==> config.mk <==
export PLATFORM = ihp-sg13g2
export DESIGN_NAME = pht_update_scheduler
export DESIGN_NICKNAME = d
export VERILOG_FILES = /design/src/rtl/pht_update_scheduler.sv
export SDC_FILE = /design/constraint.sdc
export NUM_CORES = 1
export LEC_CHECK = 0
export BUFFER_PORTS_ARGS = -buffer_cell sg13g2_buf_2
export CAP_MARGIN = 20
export CORE_UTILIZATION = 65
export DETAILED_ROUTE_END_ITERATION = 10
export PLACE_DENSITY = 0.88
export SYNTH_ARGS = -nofsm -noshare
export SYNTH_HDL_FRONTEND = slang
export SYNTH_SLANG_ARGS = --single-unit
==> constraint.sdc <==
create_clock -name clk -period 3.1 [get_ports clk]
set_input_delay 0.155 -clock clk [delete_from_list [all_inputs] [get_ports clk]]
set_output_delay 0.155 -clock clk [all_outputs]
set_load 0.005 [all_outputs]
==> src/rtl/pht_update_scheduler.sv <==
// PHT update scheduler: sweeps the table to weakly-taken after reset, then queues
// resolved-branch updates from two issue ports and drains them through one write port.
module pht_update_scheduler #(
    parameter int ENTRY_NUM = 256,
    parameter int CNT_W     = 2,
    parameter int QDEPTH    = 4,
    localparam int IDX_W    = $clog2(ENTRY_NUM),
    localparam int QW       = $clog2(QDEPTH)
) (
    input  logic                       clk,
    input  logic                       rst,
    input  logic                       flush,
    input  logic [1:0]                 req_valid,
    input  logic [1:0]                 req_taken,
    input  logic [1:0][IDX_W-1:0]      req_index,
    input  logic [1:0][CNT_W-1:0]      req_prev,
    output logic                       req_ready,
    output logic                       pht_we,
    output logic [IDX_W-1:0]           pht_wa,
    output logic [CNT_W-1:0]           pht_wv,
    output logic                       init_busy,
    output logic [QW:0]                q_count,
    output logic [7:0]                 drop_count
);

    localparam logic [CNT_W-1:0] CNT_MAX  = '1;
    localparam logic [CNT_W-1:0] INIT_VAL = (CNT_MAX >> 1) + CNT_W'(1);
    localparam logic [QW:0]      QDEPTH_V = (QW+1)'(QDEPTH);

    typedef enum logic {INIT, RUN} state_t;

    typedef struct packed {
        logic [IDX_W-1:0] idx;
        logic             taken;
        logic [CNT_W-1:0] prev;
    } entry_t;

    state_t           state, stateNext;
    logic [IDX_W-1:0] sweepIdx;
    entry_t           queue [QDEPTH];
    logic [QW-1:0]    wrPtr, rdPtr;
    logic [QW:0]      count;
    logic [7:0]       dropCnt;

    logic             acc0, acc1, deq;
    logic [1:0]       nEnq, nDrop;
    logic [8:0]       dropSum;
    entry_t           head, entry0, entry1;

    always_ff @(posedge clk) begin
        if (rst) state <= INIT;
        else     state <= stateNext;
    end

    always_comb begin
        stateNext = state;
        init_busy = (state == INIT);
        req_ready = 1'b0;
        pht_we    = 1'b0;
        pht_wa    = '0;
        pht_wv    = '0;
        head      = queue[rdPtr];
        deq       = 1'b0;
        case (state)
            INIT: begin
                pht_we = 1'b1;
                pht_wa = sweepIdx;
                pht_wv = INIT_VAL;
                if (sweepIdx == IDX_W'(ENTRY_NUM - 1)) stateNext = RUN;
            end
            RUN: begin
                // Readiness is judged on last cycle's occupancy so a pair always fits.
                req_ready = (QDEPTH_V - count) >= (QW+1)'(2);
                deq       = (count != '0) && !flush;
                if (deq) begin
                    pht_we = 1'b1;
                    pht_wa = head.idx;
                    if (head.taken) pht_wv = (head.prev == CNT_MAX) ? CNT_MAX : head.prev + CNT_W'(1);
                    else            pht_wv = (head.prev == '0) ? '0 : head.prev - CNT_W'(1);
                end
            end
            default: stateNext = INIT;
        endcase
    end

    // Port 1 loses to port 0 on an index collision so the table sees one update.
    always_comb begin
        acc0    = req_valid[0] && req_ready && !flush;
        acc1    = req_valid[1] && req_ready && !flush && !(acc0 && req_index[0] == req_index[1]);
        nEnq    = {1'b0, acc0} + {1'b0, acc1};
        nDrop   = {1'b0, req_valid[0] && !acc0} + {1'b0, req_valid[1] && !acc1};
        dropSum = {1'b0, dropCnt} + 9'(nDrop);
        entry0  = '{idx: req_index[0], taken: req_taken[0], prev: req_prev[0]};
        entry1  = '{idx: req_index[1], taken: req_taken[1], prev: req_prev[1]};
    end

    always_ff @(posedge clk) begin
        if (acc0) queue[wrPtr] <= entry0;
        if (acc1) queue[wrPtr + QW'(acc0)] <= entry1;
    end

    always_ff @(posedge clk) begin
        if (rst) begin
            sweepIdx <= '0;
            wrPtr    <= '0;
            rdPtr    <= '0;
            count    <= '0;
            dropCnt  <= '0;
        end else begin
            if (state == INIT) sweepIdx <= sweepIdx + IDX_W'(1);
            dropCnt <= (dropSum > 9'd255) ? 8'hFF : dropSum[7:0];
            if (flush) begin
                wrPtr <= '0;
                rdPtr <= '0;
                count <= '0;
            end else begin
                wrPtr <= wrPtr + QW'(nEnq);
                rdPtr <= rdPtr + QW'(deq);
                count <= count + (QW+1)'(nEnq) - (QW+1)'(deq);
            end
        end
    end

    assign q_count    = count;
    assign drop_count = dropCnt;

endmodule

==> flow_summary.json, run 1 <==
{
  "outcome": "finished, violations left",
  "failed_checks": "max-fanout violations",
  "die_area_um2": 22400,
  "setup_viol": 0,
  "crit_chain": "nand2b_1, a221oi_1, buf_1, nand2_1, nor4_1, buf_1, o21ai_1, nand3_1",
  "drc": 0,
  "drt-metal2-wl_mm": 9.191,
  "crit_fanout": 8,
  "power.density_nw_per_um2": 209.3,
  "grt_overflow": 0,
  "slew_headroom_pct": 81.14,
  "ff_latch_area_um2": 3331,
  "crit_type": "reg -> reg",
  "syn_to_final_growth_pct": 13.04,
  "finalCriticalPeriod_ps": 2126,
  "ir_drop_uv": 4348,
  "multi_input_area_um2": 4393,
  "cpLargestDelayFamily": "simple AND/OR/NAND/NOR gates",
  "maxSlewViolCount": 0,
  "fanout_violations": 1,
  "cts_htree_levels": 4,
  "core_area_um2": 12520,
  "wl_metal4_mm": 1.339,
  "nFillCells": 573,
  "antenna_left": 0,
  "worst_pin_slew_ps": 472.9,
  "fp.dieH_um": 149.7,
  "power_leakage_nw": 225.5,
  "place_area_um2": 9186,
  "setup_tns_ps": 0,
  "dr.first_iter.drc_count": 373,
  "ys_ff_latch": 68,
  "cp.required_ps": 3310,
  "fmax_ghz": 0.4703,
  "yosysSeqAreaShare_pct": 38.99,
  "wl_mm": 18.30,
  "num_vias": 4614,
  "grt_usage_pct": 11.36,
  "via_per_inst": 6.417,
  "diodes": 0,
  "cp_slowest_cell": "nor4_1",
  "postSynthCellCount": 581,
  "start_util_pct": 68.24,
  "fin_ws_ps": 973.7,
  "antenna_found_initial": 0,
  "syn_area_um2": 8546,
  "hold_viol_final": 0,
  "clock_path_buffers": 2,
  "critical_path_arrival_ps": 2330,
  "drt_first_pass_iters": 5,
  "io_pins": 51,
  "drive_above_1_share_pct": 9.597,
  "dp.final_hpwl_mm": 14.32,
  "clkSlewWorstSetupHoldPaths_ps": 30,
  "cp_num_buf_inv": 2,
  "hp-class": "in -> reg",
  "finalClockSkew_ps": 2.580,
  "port_buffers": 50,
  "core.rowCount": 29,
  "cap_violations": 0,
  "root_buffer": "buf_4",
  "routedWlPerCell_um": 25.45,
  "clock_latency_ps": 330,
  "nets": 736,
  "ys_types": 31,
  "mostFrequentLayoutCells": "70 x nor2_1, 68 x dfrbpq_1, 68 x tiehi, 54 x o21ai_1, 51 x nand2_1",
  "grt_pass1_vias": 4486,
  "max_stage_delay_ps": 390,
  "min_period_over_period_pct": 68.59,
  "synth_ff_type": "dfrbpq_1",
  "cts_sinks": 68,
  "metal3_length_mm": 7.674,
  "ctsResizeCount": 0,
  "finalInstanceArea_um2": 9660,
  "utilization_pct": 77.14,
  "cts_buffers": 17,
  "place.gp.congestion": 0.5317,
  "syn_area_per_cell_um2": 14.71,
  "taps": 0,
  "place_ws_ps": 1026,
  "cts_tree": "built",
  "die_x_um": 149.7,
  "yosys_warnings": 1,
  "cp_common_cell": "buf_1",
  "grt_max_degree": 17,
  "start_kind": "flop",
  "final_common_cell": "nor2_1",
  "grt_setup_unrepaired": "false",
  "p_total_mw": 2.022,
  "grt_pass1_wl_mm": 28.82,
  "cp-end-kind": "flop"
}
layer usage:
layer	track usage, %	part of all wire [%]	up-vias
Metal1	-	-	2268
Metal2	30.07	50	2096
Metal3	16.69	42	239
Metal4	0.2055	7.3	11
Metal5	0	0.48	-
what timing repair did:
action / CTS / global route
hold endpoints to repair: 3 / 0
hold buffers: 1 / 0
setup buffers: 0 / 0
metrics by stage:
step,hold slack [ps],std cells
after floorplan,253.9,648
after global placement,295.9,689
after detailed placement,300.0,689
after CTS,16.12,719
after global routing,9.363,719
final,25.99,719
synth_stat cells (10+ instances only):
library cell  number  share of area (%)
a22oi_1           30                3.8
nand2_1           51                4.3
nand3_1           21                2.2
buf_1             30                2.5
a21oi_1           27                2.9
buf_2             10                1.1
and2_1            14                1.5
inv_1             32                2.0
dfrbpq_1          68                 39
and3_1            26                3.9
o21ai_1           54                5.7
xnor2_1           14                2.4
buf_8             11                3.0
a21o_1            15                2.2
nor3_1            22                2.3
nor2_1            70                5.9
or2_1             15                1.6
nor2b_1           16                1.7
mux4_1            11                4.9
where the power goes:
group | internal (mW) | switching, mW
Clock | 0.400 | 0.253
Combinational | 0.0571 | 0.0768
Sequential | 1.22 | 0.0133
worst min-delay path, stage by stage:
cell	delay, ps
buf_2	80
o21ai_1	40
nand2_1	40
logic make-up (layout without fill, tap and decap cells):
| group | Yosys count | in the layout | share of synthesized area, % |
|---|---|---|---|
| XOR/XNOR | 20 | 20 | 3.397 |
| other | 1 | 68 | 0.08494 |
| flip-flops | 68 | 68 | 38.99 |
| AO/OA/AOI/OAI | 136 | 136 | 16.34 |
| AND/OR/NAND/NOR | 254 | 254 | 26.12 |
| multiplexers | 14 | 14 | 5.542 |
| buffers and inverters | 88 | 159 | 9.534 |
layout make-up:
type / instances / area share, %
multi-input cells: 424 / 45.47
flip-flops and latches: 68 / 34.49
repair buffers: 98 / 8.396
tie cells: 68 / 5.109
clock buffers: 17 / 4.057
inverters: 32 / 1.803
clock inverters: 12 / 0.6762
final timing paths:
path	from	endpoint	slack, ps	cells after the start
max	state$_SDFF_PP0_	queue[2][5]$_DFFE_PP_	970	8
min	req_index[8]	queue[0][3]$_DFFE_PP_	30	3
max reg2reg	state$_SDFF_PP0_	queue[2][5]$_DFFE_PP_	970	8
min reg2reg	drop_count[3]$_SDFF_PP0_	drop_count[3]$_SDFF_PP0_	310	2
state kept, by name, indices dropped and copies added, names as in the netlist:
signal / flops
q_count: 3
drop_count: 8
rdPtr: 2
wrPtr: 2
state: 1
queue: 44
sweepIdx: 8
No activity file was read; power rests on OpenSTA's default activity.
==> run 2: changes to the inputs <==
- CORE_UTILIZATION: 65 -> 60
- PLACE_DENSITY: 0.88 -> 0.82
- clock period: 3.1 -> 2.09 ns (I/O delays scaled with it)
==> run 2 against run 1 <==
Effect of this change:
- the run still ends with max-fanout violations unresolved
- worst hold slack worse by 23 ps
- sequential power grew 49%
- combinational power is 60% higher
- critical endpoint is now queue[1][8]$_DFFE_PP_
- highest routed layer unchanged
==> flow_summary.json, run 2 (synthesis gave the netlist of run 1 again) <==
{
  "cp.required_ps": 2320,
  "metal3_length_mm": 8.091,
  "grt_setup_unrepaired": "false",
  "hold_buffers": 14,
  "antenna_left": 0,
  "nets": 762,
  "holdWs_ps": 2.728,
  "finalInstanceArea_um2": 9992,
  "drc": 0,
  "rrSetupSlack_ps": 260,
  "dr.first_iter.drc_count": 419,
  "top_layer": "Metal5",
  "io_pins": 51,
  "grt_overflow": 0,
  "diodes": 0,
  "syn_to_final_growth_pct": 16.92,
  "fin_ws_ps": 260.9,
  "slew_headroom_pct": 78.99,
  "mostFrequentLayoutCells": "70 x nor2_1, 68 x dfrbpq_1, 68 x tiehi",
  "clock_path_buffers": 2,
  "port_buffers": 50,
  "nFillCells": 677,
  "ir_drop_uv": 5316,
  "start_kind": "flop",
  "r2r_start": "q_count[0]$_SDFF_PP0_",
  "clkSlewWorstSetupHoldPaths_ps": 40,
  "cap_violations": 0,
  "final_common_cell": "nor2_1",
  "min_from": "req_prev[1]",
  "grt_usage_pct": 11.01,
  "timing.rr.end": "queue[1][8]$_DFFE_PP_",
  "power.density_nw_per_um2": 303.0,
  "cts_buffers": 17,
  "setup_viol": 0,
  "clock_latency_ps": 340,
  "die_area_um2": 23820,
  "power_leakage_nw": 298.3,
  "crit_fanout": 8,
  "routedWlPerCell_um": 25.59,
  "grt_max_degree": 17,
  "grt_pass1_vias": 4541,
  "hp-class": "in -> reg",
  "grt_pass1_wl_mm": 29.87,
  "crit_type": "reg -> reg",
  "drive_above_1_share_pct": 9.799,
  "place_area_um2": 9273,
  "ff_latch_area_um2": 3331,
  "taps": 0,
  "drt-metal2-wl_mm": 9.183,
  "dp.final_hpwl_mm": 14.39,
  "postCtsSetupBuffers": 0,
  "cts_sinks": 68,
  "core_area_um2": 13950,
  "start_util_pct": 61.26,
  "cts_htree_levels": 4,
  "drt_first_pass_iters": 5,
  "failed_checks": "max-fanout violations",
  "critical_path_arrival_ps": 2060,
  "finalNonFillerCells": 745,
  "ctsResizeCount": 0,
  "via_per_inst": 6.408,
  "place_ws_ps": 288.5,
  "dp_cells": 700,
  "worst_pin_slew_ps": 526.9,
  "fanout_violations": 1,
  "core.rowCount": 31,
  "root_buffer": "buf_4",
  "finalCriticalPeriod_ps": 1829,
  "outcome": "finished, violations left",
  "antenna_found_initial": 0,
  "wl_metal4_mm": 1.744,
  "maxSlewViolCount": 0,
  "die_x_um": 154.3,
  "largest_register": "queue",
  "cp-end-kind": "flop",
  "p_total_mw": 3.028,
  "fmax_ghz": 0.5467,
  "multi_input_area_um2": 4393,
  "endpoint": "queue[1][8]$_DFFE_PP_",
  "min_period_over_period_pct": 87.52,
  "hold_viol_final": 0,
  "utilization_pct": 71.63,
  "fp.dieH_um": 154.3,
  "cts_tree": "built",
  "reg2reg_depth": 8,
  "largest_reg_flops": 44,
  "num_vias": 4774,
  "wl_mm": 19.07,
  "place.gp.congestion": 0.4996,
  "crit_start": "q_count[0]$_SDFF_PP0_",
  "setup_tns_ps": 0,
  "finalClockSkew_ps": 5.398
}
[run 2: changes by cell type in the layout (fill, tap and decap cells not counted)]
cell	delta
buf_2	+4
dlygate4sd3_1	+15
buf_1	+7
[run 2: how the worst min path moves through the flow]
stage,endpoint,slack (ps),depth (start not counted)
after detailed placement,drop_count[2]$_SDFF_PP0_,260,2
final,queue[2][1]$_DFFE_PP_,3,3
after global placement,drop_count[2]$_SDFF_PP0_,260,2
after floorplan,queue[0][0]$_DFFE_PP_,200,2
after global routing,queue[2][9]$_DFFE_PP_,3,3
after CTS,queue[2][7]$_DFFE_PP_,0.2,3
[run 2: worst max-delay path, stage by stage, from the launching register on]
cell and delay, ps:
dfrbpq_1 210, buf_1 150, a221oi_1 470, buf_2 240
o21ai_1 150, buf_2 170, nor3_1 130, o21ai_1 80
a21o_1 110
[run 2: power by group]
part | internal, mW | switching (mW)
clock | 0.594 | 0.388
sequential | 1.81 | 0.0190
combinational | 0.0998 | 0.115
[run 2: final cells by class]
class,count,share of cell area (%)
inverters,32,1.743
tie cells,68,4.939
multi-input cells,424,43.96
clock inverters,12,0.6537
flip-flops and latches,68,33.34
clock buffers,17,3.922
repair buffers,124,11.44
[run 2: per-layer routing]
layer   GRT usage [%]  vias up
Metal1              -     2315
Metal2          28.35     2209
Metal3          16.02      243
Metal4          1.266        7
Metal5              0        -
==> run 3: changes to the inputs <==
- ABC_AREA: default -> 1
- CORE_UTILIZATION: 60 -> 58
- PLACE_DENSITY: 0.82 -> 0.81
==> run 3 against run 2 <==
Effect of this change:
- the flow still finishes with violations (max-fanout violations)
- register-to-register slack worse by 60 ps
- combinational power down 14%
- count of clock-buffer cells in the layout is the same
- clock skew grew 1.3 ps
- highest routed layer unchanged
- sequential power down 3%
==> flow_summary.json, run 3 <==
{
  "antenna_left": 0,
  "timing.rr.end": "drop_count[0]$_SDFF_PP0_",
  "ys_top_cells_by_count": "68 x dfrbpq_1, 64 x o21ai_1, 62 x inv_1",
  "drt_first_pass_iters": 5,
  "ff_latch_area_um2": 3331,
  "r2r_start": "q_count[2]$_SDFF_PP0_",
  "largest_register": "queue",
  "dr.first_iter.drc_count": 294,
  "slew_headroom_pct": 88.41,
  "routedWlPerCell_um": 22.79,
  "fmax_ghz": 0.5289,
  "syn_area_um2": 7022,
  "grt_pass1_vias": 3702,
  "fanout_violations": 1,
  "mostFrequentLayoutCells": "74 x inv_1, 68 x dfrbpq_1, 68 x tiehi, 64 x o21ai_1",
  "grt_overflow": 0,
  "start_kind": "flop",
  "ys_types": 27,
  "fp.dieH_um": 145.0,
  "synthTopCellsByArea": "dfrbpq_1 47%, o21ai_1 8.3%, a21oi_1 6.1%",
  "power.density_nw_per_um2": 339.8,
  "ys_ff_latch": 68,
  "p_total_mw": 2.942,
  "nFillCells": 545,
  "cap_violations": 0,
  "drc": 0,
  "cpLargestDelayFamily": "simple AND/OR/NAND/NOR gates",
  "reg2reg_depth": 12,
  "holdWs_ps": 14.28,
  "cp_slowest_cell": "nand4_1",
  "grt_usage_pct": 9.977,
  "core.rowCount": 28,
  "setup_tns_ps": 0,
  "die_area_um2": 21030,
  "root_buffer": "buf_4",
  "place.gp.congestion": 0.4816,
  "final_common_cell": "inv_1",
  "yosys_warnings": 1,
  "grt_max_degree": 17,
  "multi_input_area_um2": 3052,
  "diodes": 0,
  "cts_htree_levels": 4,
  "synth_ff_type": "dfrbpq_1",
  "yosysSeqAreaShare_pct": 47.45,
  "finalClockSkew_ps": 6.662,
  "die_x_um": 145.0,
  "clkSlewWorstSetupHoldPaths_ps": 30,
  "hp-class": "in -> reg",
  "power_leakage_nw": 231.0,
  "min_period_over_period_pct": 90.47,
  "cts_sinks": 68,
  "finalCriticalPeriod_ps": 1891,
  "grt_pass1_wl_mm": 23.90,
  "nets": 681,
  "taps": 0,
  "grt_setup_unrepaired": "false",
  "max_stage_delay_ps": 280,
  "hold_viol_final": 0,
  "crit_type": "reg -> reg",
  "setup_viol": 0,
  "antenna_found_initial": 0,
  "io_pins": 51,
  "clock_latency_ps": 330,
  "cp_common_cell": "nand2_2",
  "cp.required_ps": 2290,
  "synth_top_cell_area_share_pct": 47.45,
  "ir_drop_uv": 4307,
  "endpoint": "drop_count[0]$_SDFF_PP0_",
  "port_buffers": 50,
  "worst_pin_slew_ps": 290.5,
  "cts_buffers": 17,
  "num_vias": 3836,
  "wl_mm": 15.13,
  "postSynthCellCount": 498,
  "drive_above_1_share_pct": 14.91,
  "maxSlewViolCount": 0,
  "via_per_inst": 5.777,
  "syn_area_per_cell_um2": 14.10,
  "cts_tree": "built",
  "cp-end-kind": "flop",
  "place_area_um2": 7998,
  "finalInstanceArea_um2": 8658,
  "cp_num_buf_inv": 2,
  "core_area_um2": 11580,
  "path_depth": 12,
  "yosysTopAreaCell": "dfrbpq_1",
  "start_util_pct": 60.62,
  "largest_reg_flops": 44,
  "utilization_pct": 74.75,
  "critical_path_arrival_ps": 2090,
  "synth_most_common_cell": "dfrbpq_1",
  "crit_fanout": 6,
  "failed_checks": "max-fanout violations",
  "crit_start": "q_count[2]$_SDFF_PP0_",
  "clock_path_buffers": 2,
  "dp.final_hpwl_mm": 11.83,
  "rrSetupSlack_ps": 200,
  "ctsResizeCount": 0,
  "outcome": "finished, violations left",
  "crit_chain": "inv_2, nand3_1, nand4_1, nand2_2, xnor2_1, nand2_2, nand2_2, nand4_1, nor3_2, nand3_1, buf_1, a21oi_2",
  "syn_to_final_growth_pct": 23.31
}
[run 3: what timing repair did]
| action | in CTS | in global routing |
|---|---|---|
| hold buffers | 9 | 3 |
| endpoints found under the setup margin | 0 | 1 |
| setup buffers | 0 | 1 |
| endpoints found under the hold margin | 9 | 3 |
[run 3: report_power, final]
part / switching [mW] / internal, mW
clock: 0.383 / 0.593
sequential: 0.0172 / 1.76
combinational: 0.106 / 0.0790
total: 0.506 / 2.44
[run 3: metal layers]
layer   wire length (um)  track usage [%]
Metal4               946                0
Metal3              6196            14.49
Metal2              7943            27.01
Metal5                45                0
[run 3: final cells by class]
type,count,share of cell area [%]
Sequential cell,68,38.47
Multi-Input combinational cell,330,35.25
Timing Repair Buffer,96,10.39
Tie cell,68,5.700
Inverter,73,4.904
Clock buffer,17,4.526
Clock inverter,12,0.7544
[run 3: how the worst min path moves through the flow]
stage                  start                  endpoint  slack (ps)  cells after the start
6_report        req_taken[0]     queue[2][2]$_DFFE_PP_          10                      3
5_1_grt         req_taken[0]     queue[3][2]$_DFFE_PP_           3                      3
4_1_cts        req_index[15]    queue[1][10]$_DFFE_PP_           2                      3
3_5_place_dp             rst  sweepIdx[0]$_SDFFE_PP0N_         250                      2
3_3_place_gp             rst  sweepIdx[0]$_SDFFE_PP0N_         240                      2
2_1_floorplan    req_prev[2]     queue[1][0]$_DFFE_PP_         210                      2
[run 3: kinds of logic (layout without fill, tap and decap cells)]
kind of cell              after synthesis  in the layout  share of synthesized area, %
buffers and inverters                  99            198                         8.994
other                                   1             68                        0.1034
and+or+nand+nor                       159            159                         18.58
AOI/OAI and AO/OA                     155            155                         21.56
xor gates and xnor gates               16             16                         3.308
DFF                                    68             68                         47.45
[run 3: per-stage QoR]
stage                     cells  setup WS, ps
after floorplan             565         640.9
after CTS                   660         168.2
final                       664         199.2
after detailed placement    622         195.9
after global placement      622         378.5
after global routing        664         47.11
[run 3: tightest hold or removal path, stage by stage]
cell	delay, ps
buf_2	80
a22oi_1	80
o21ai_1	40
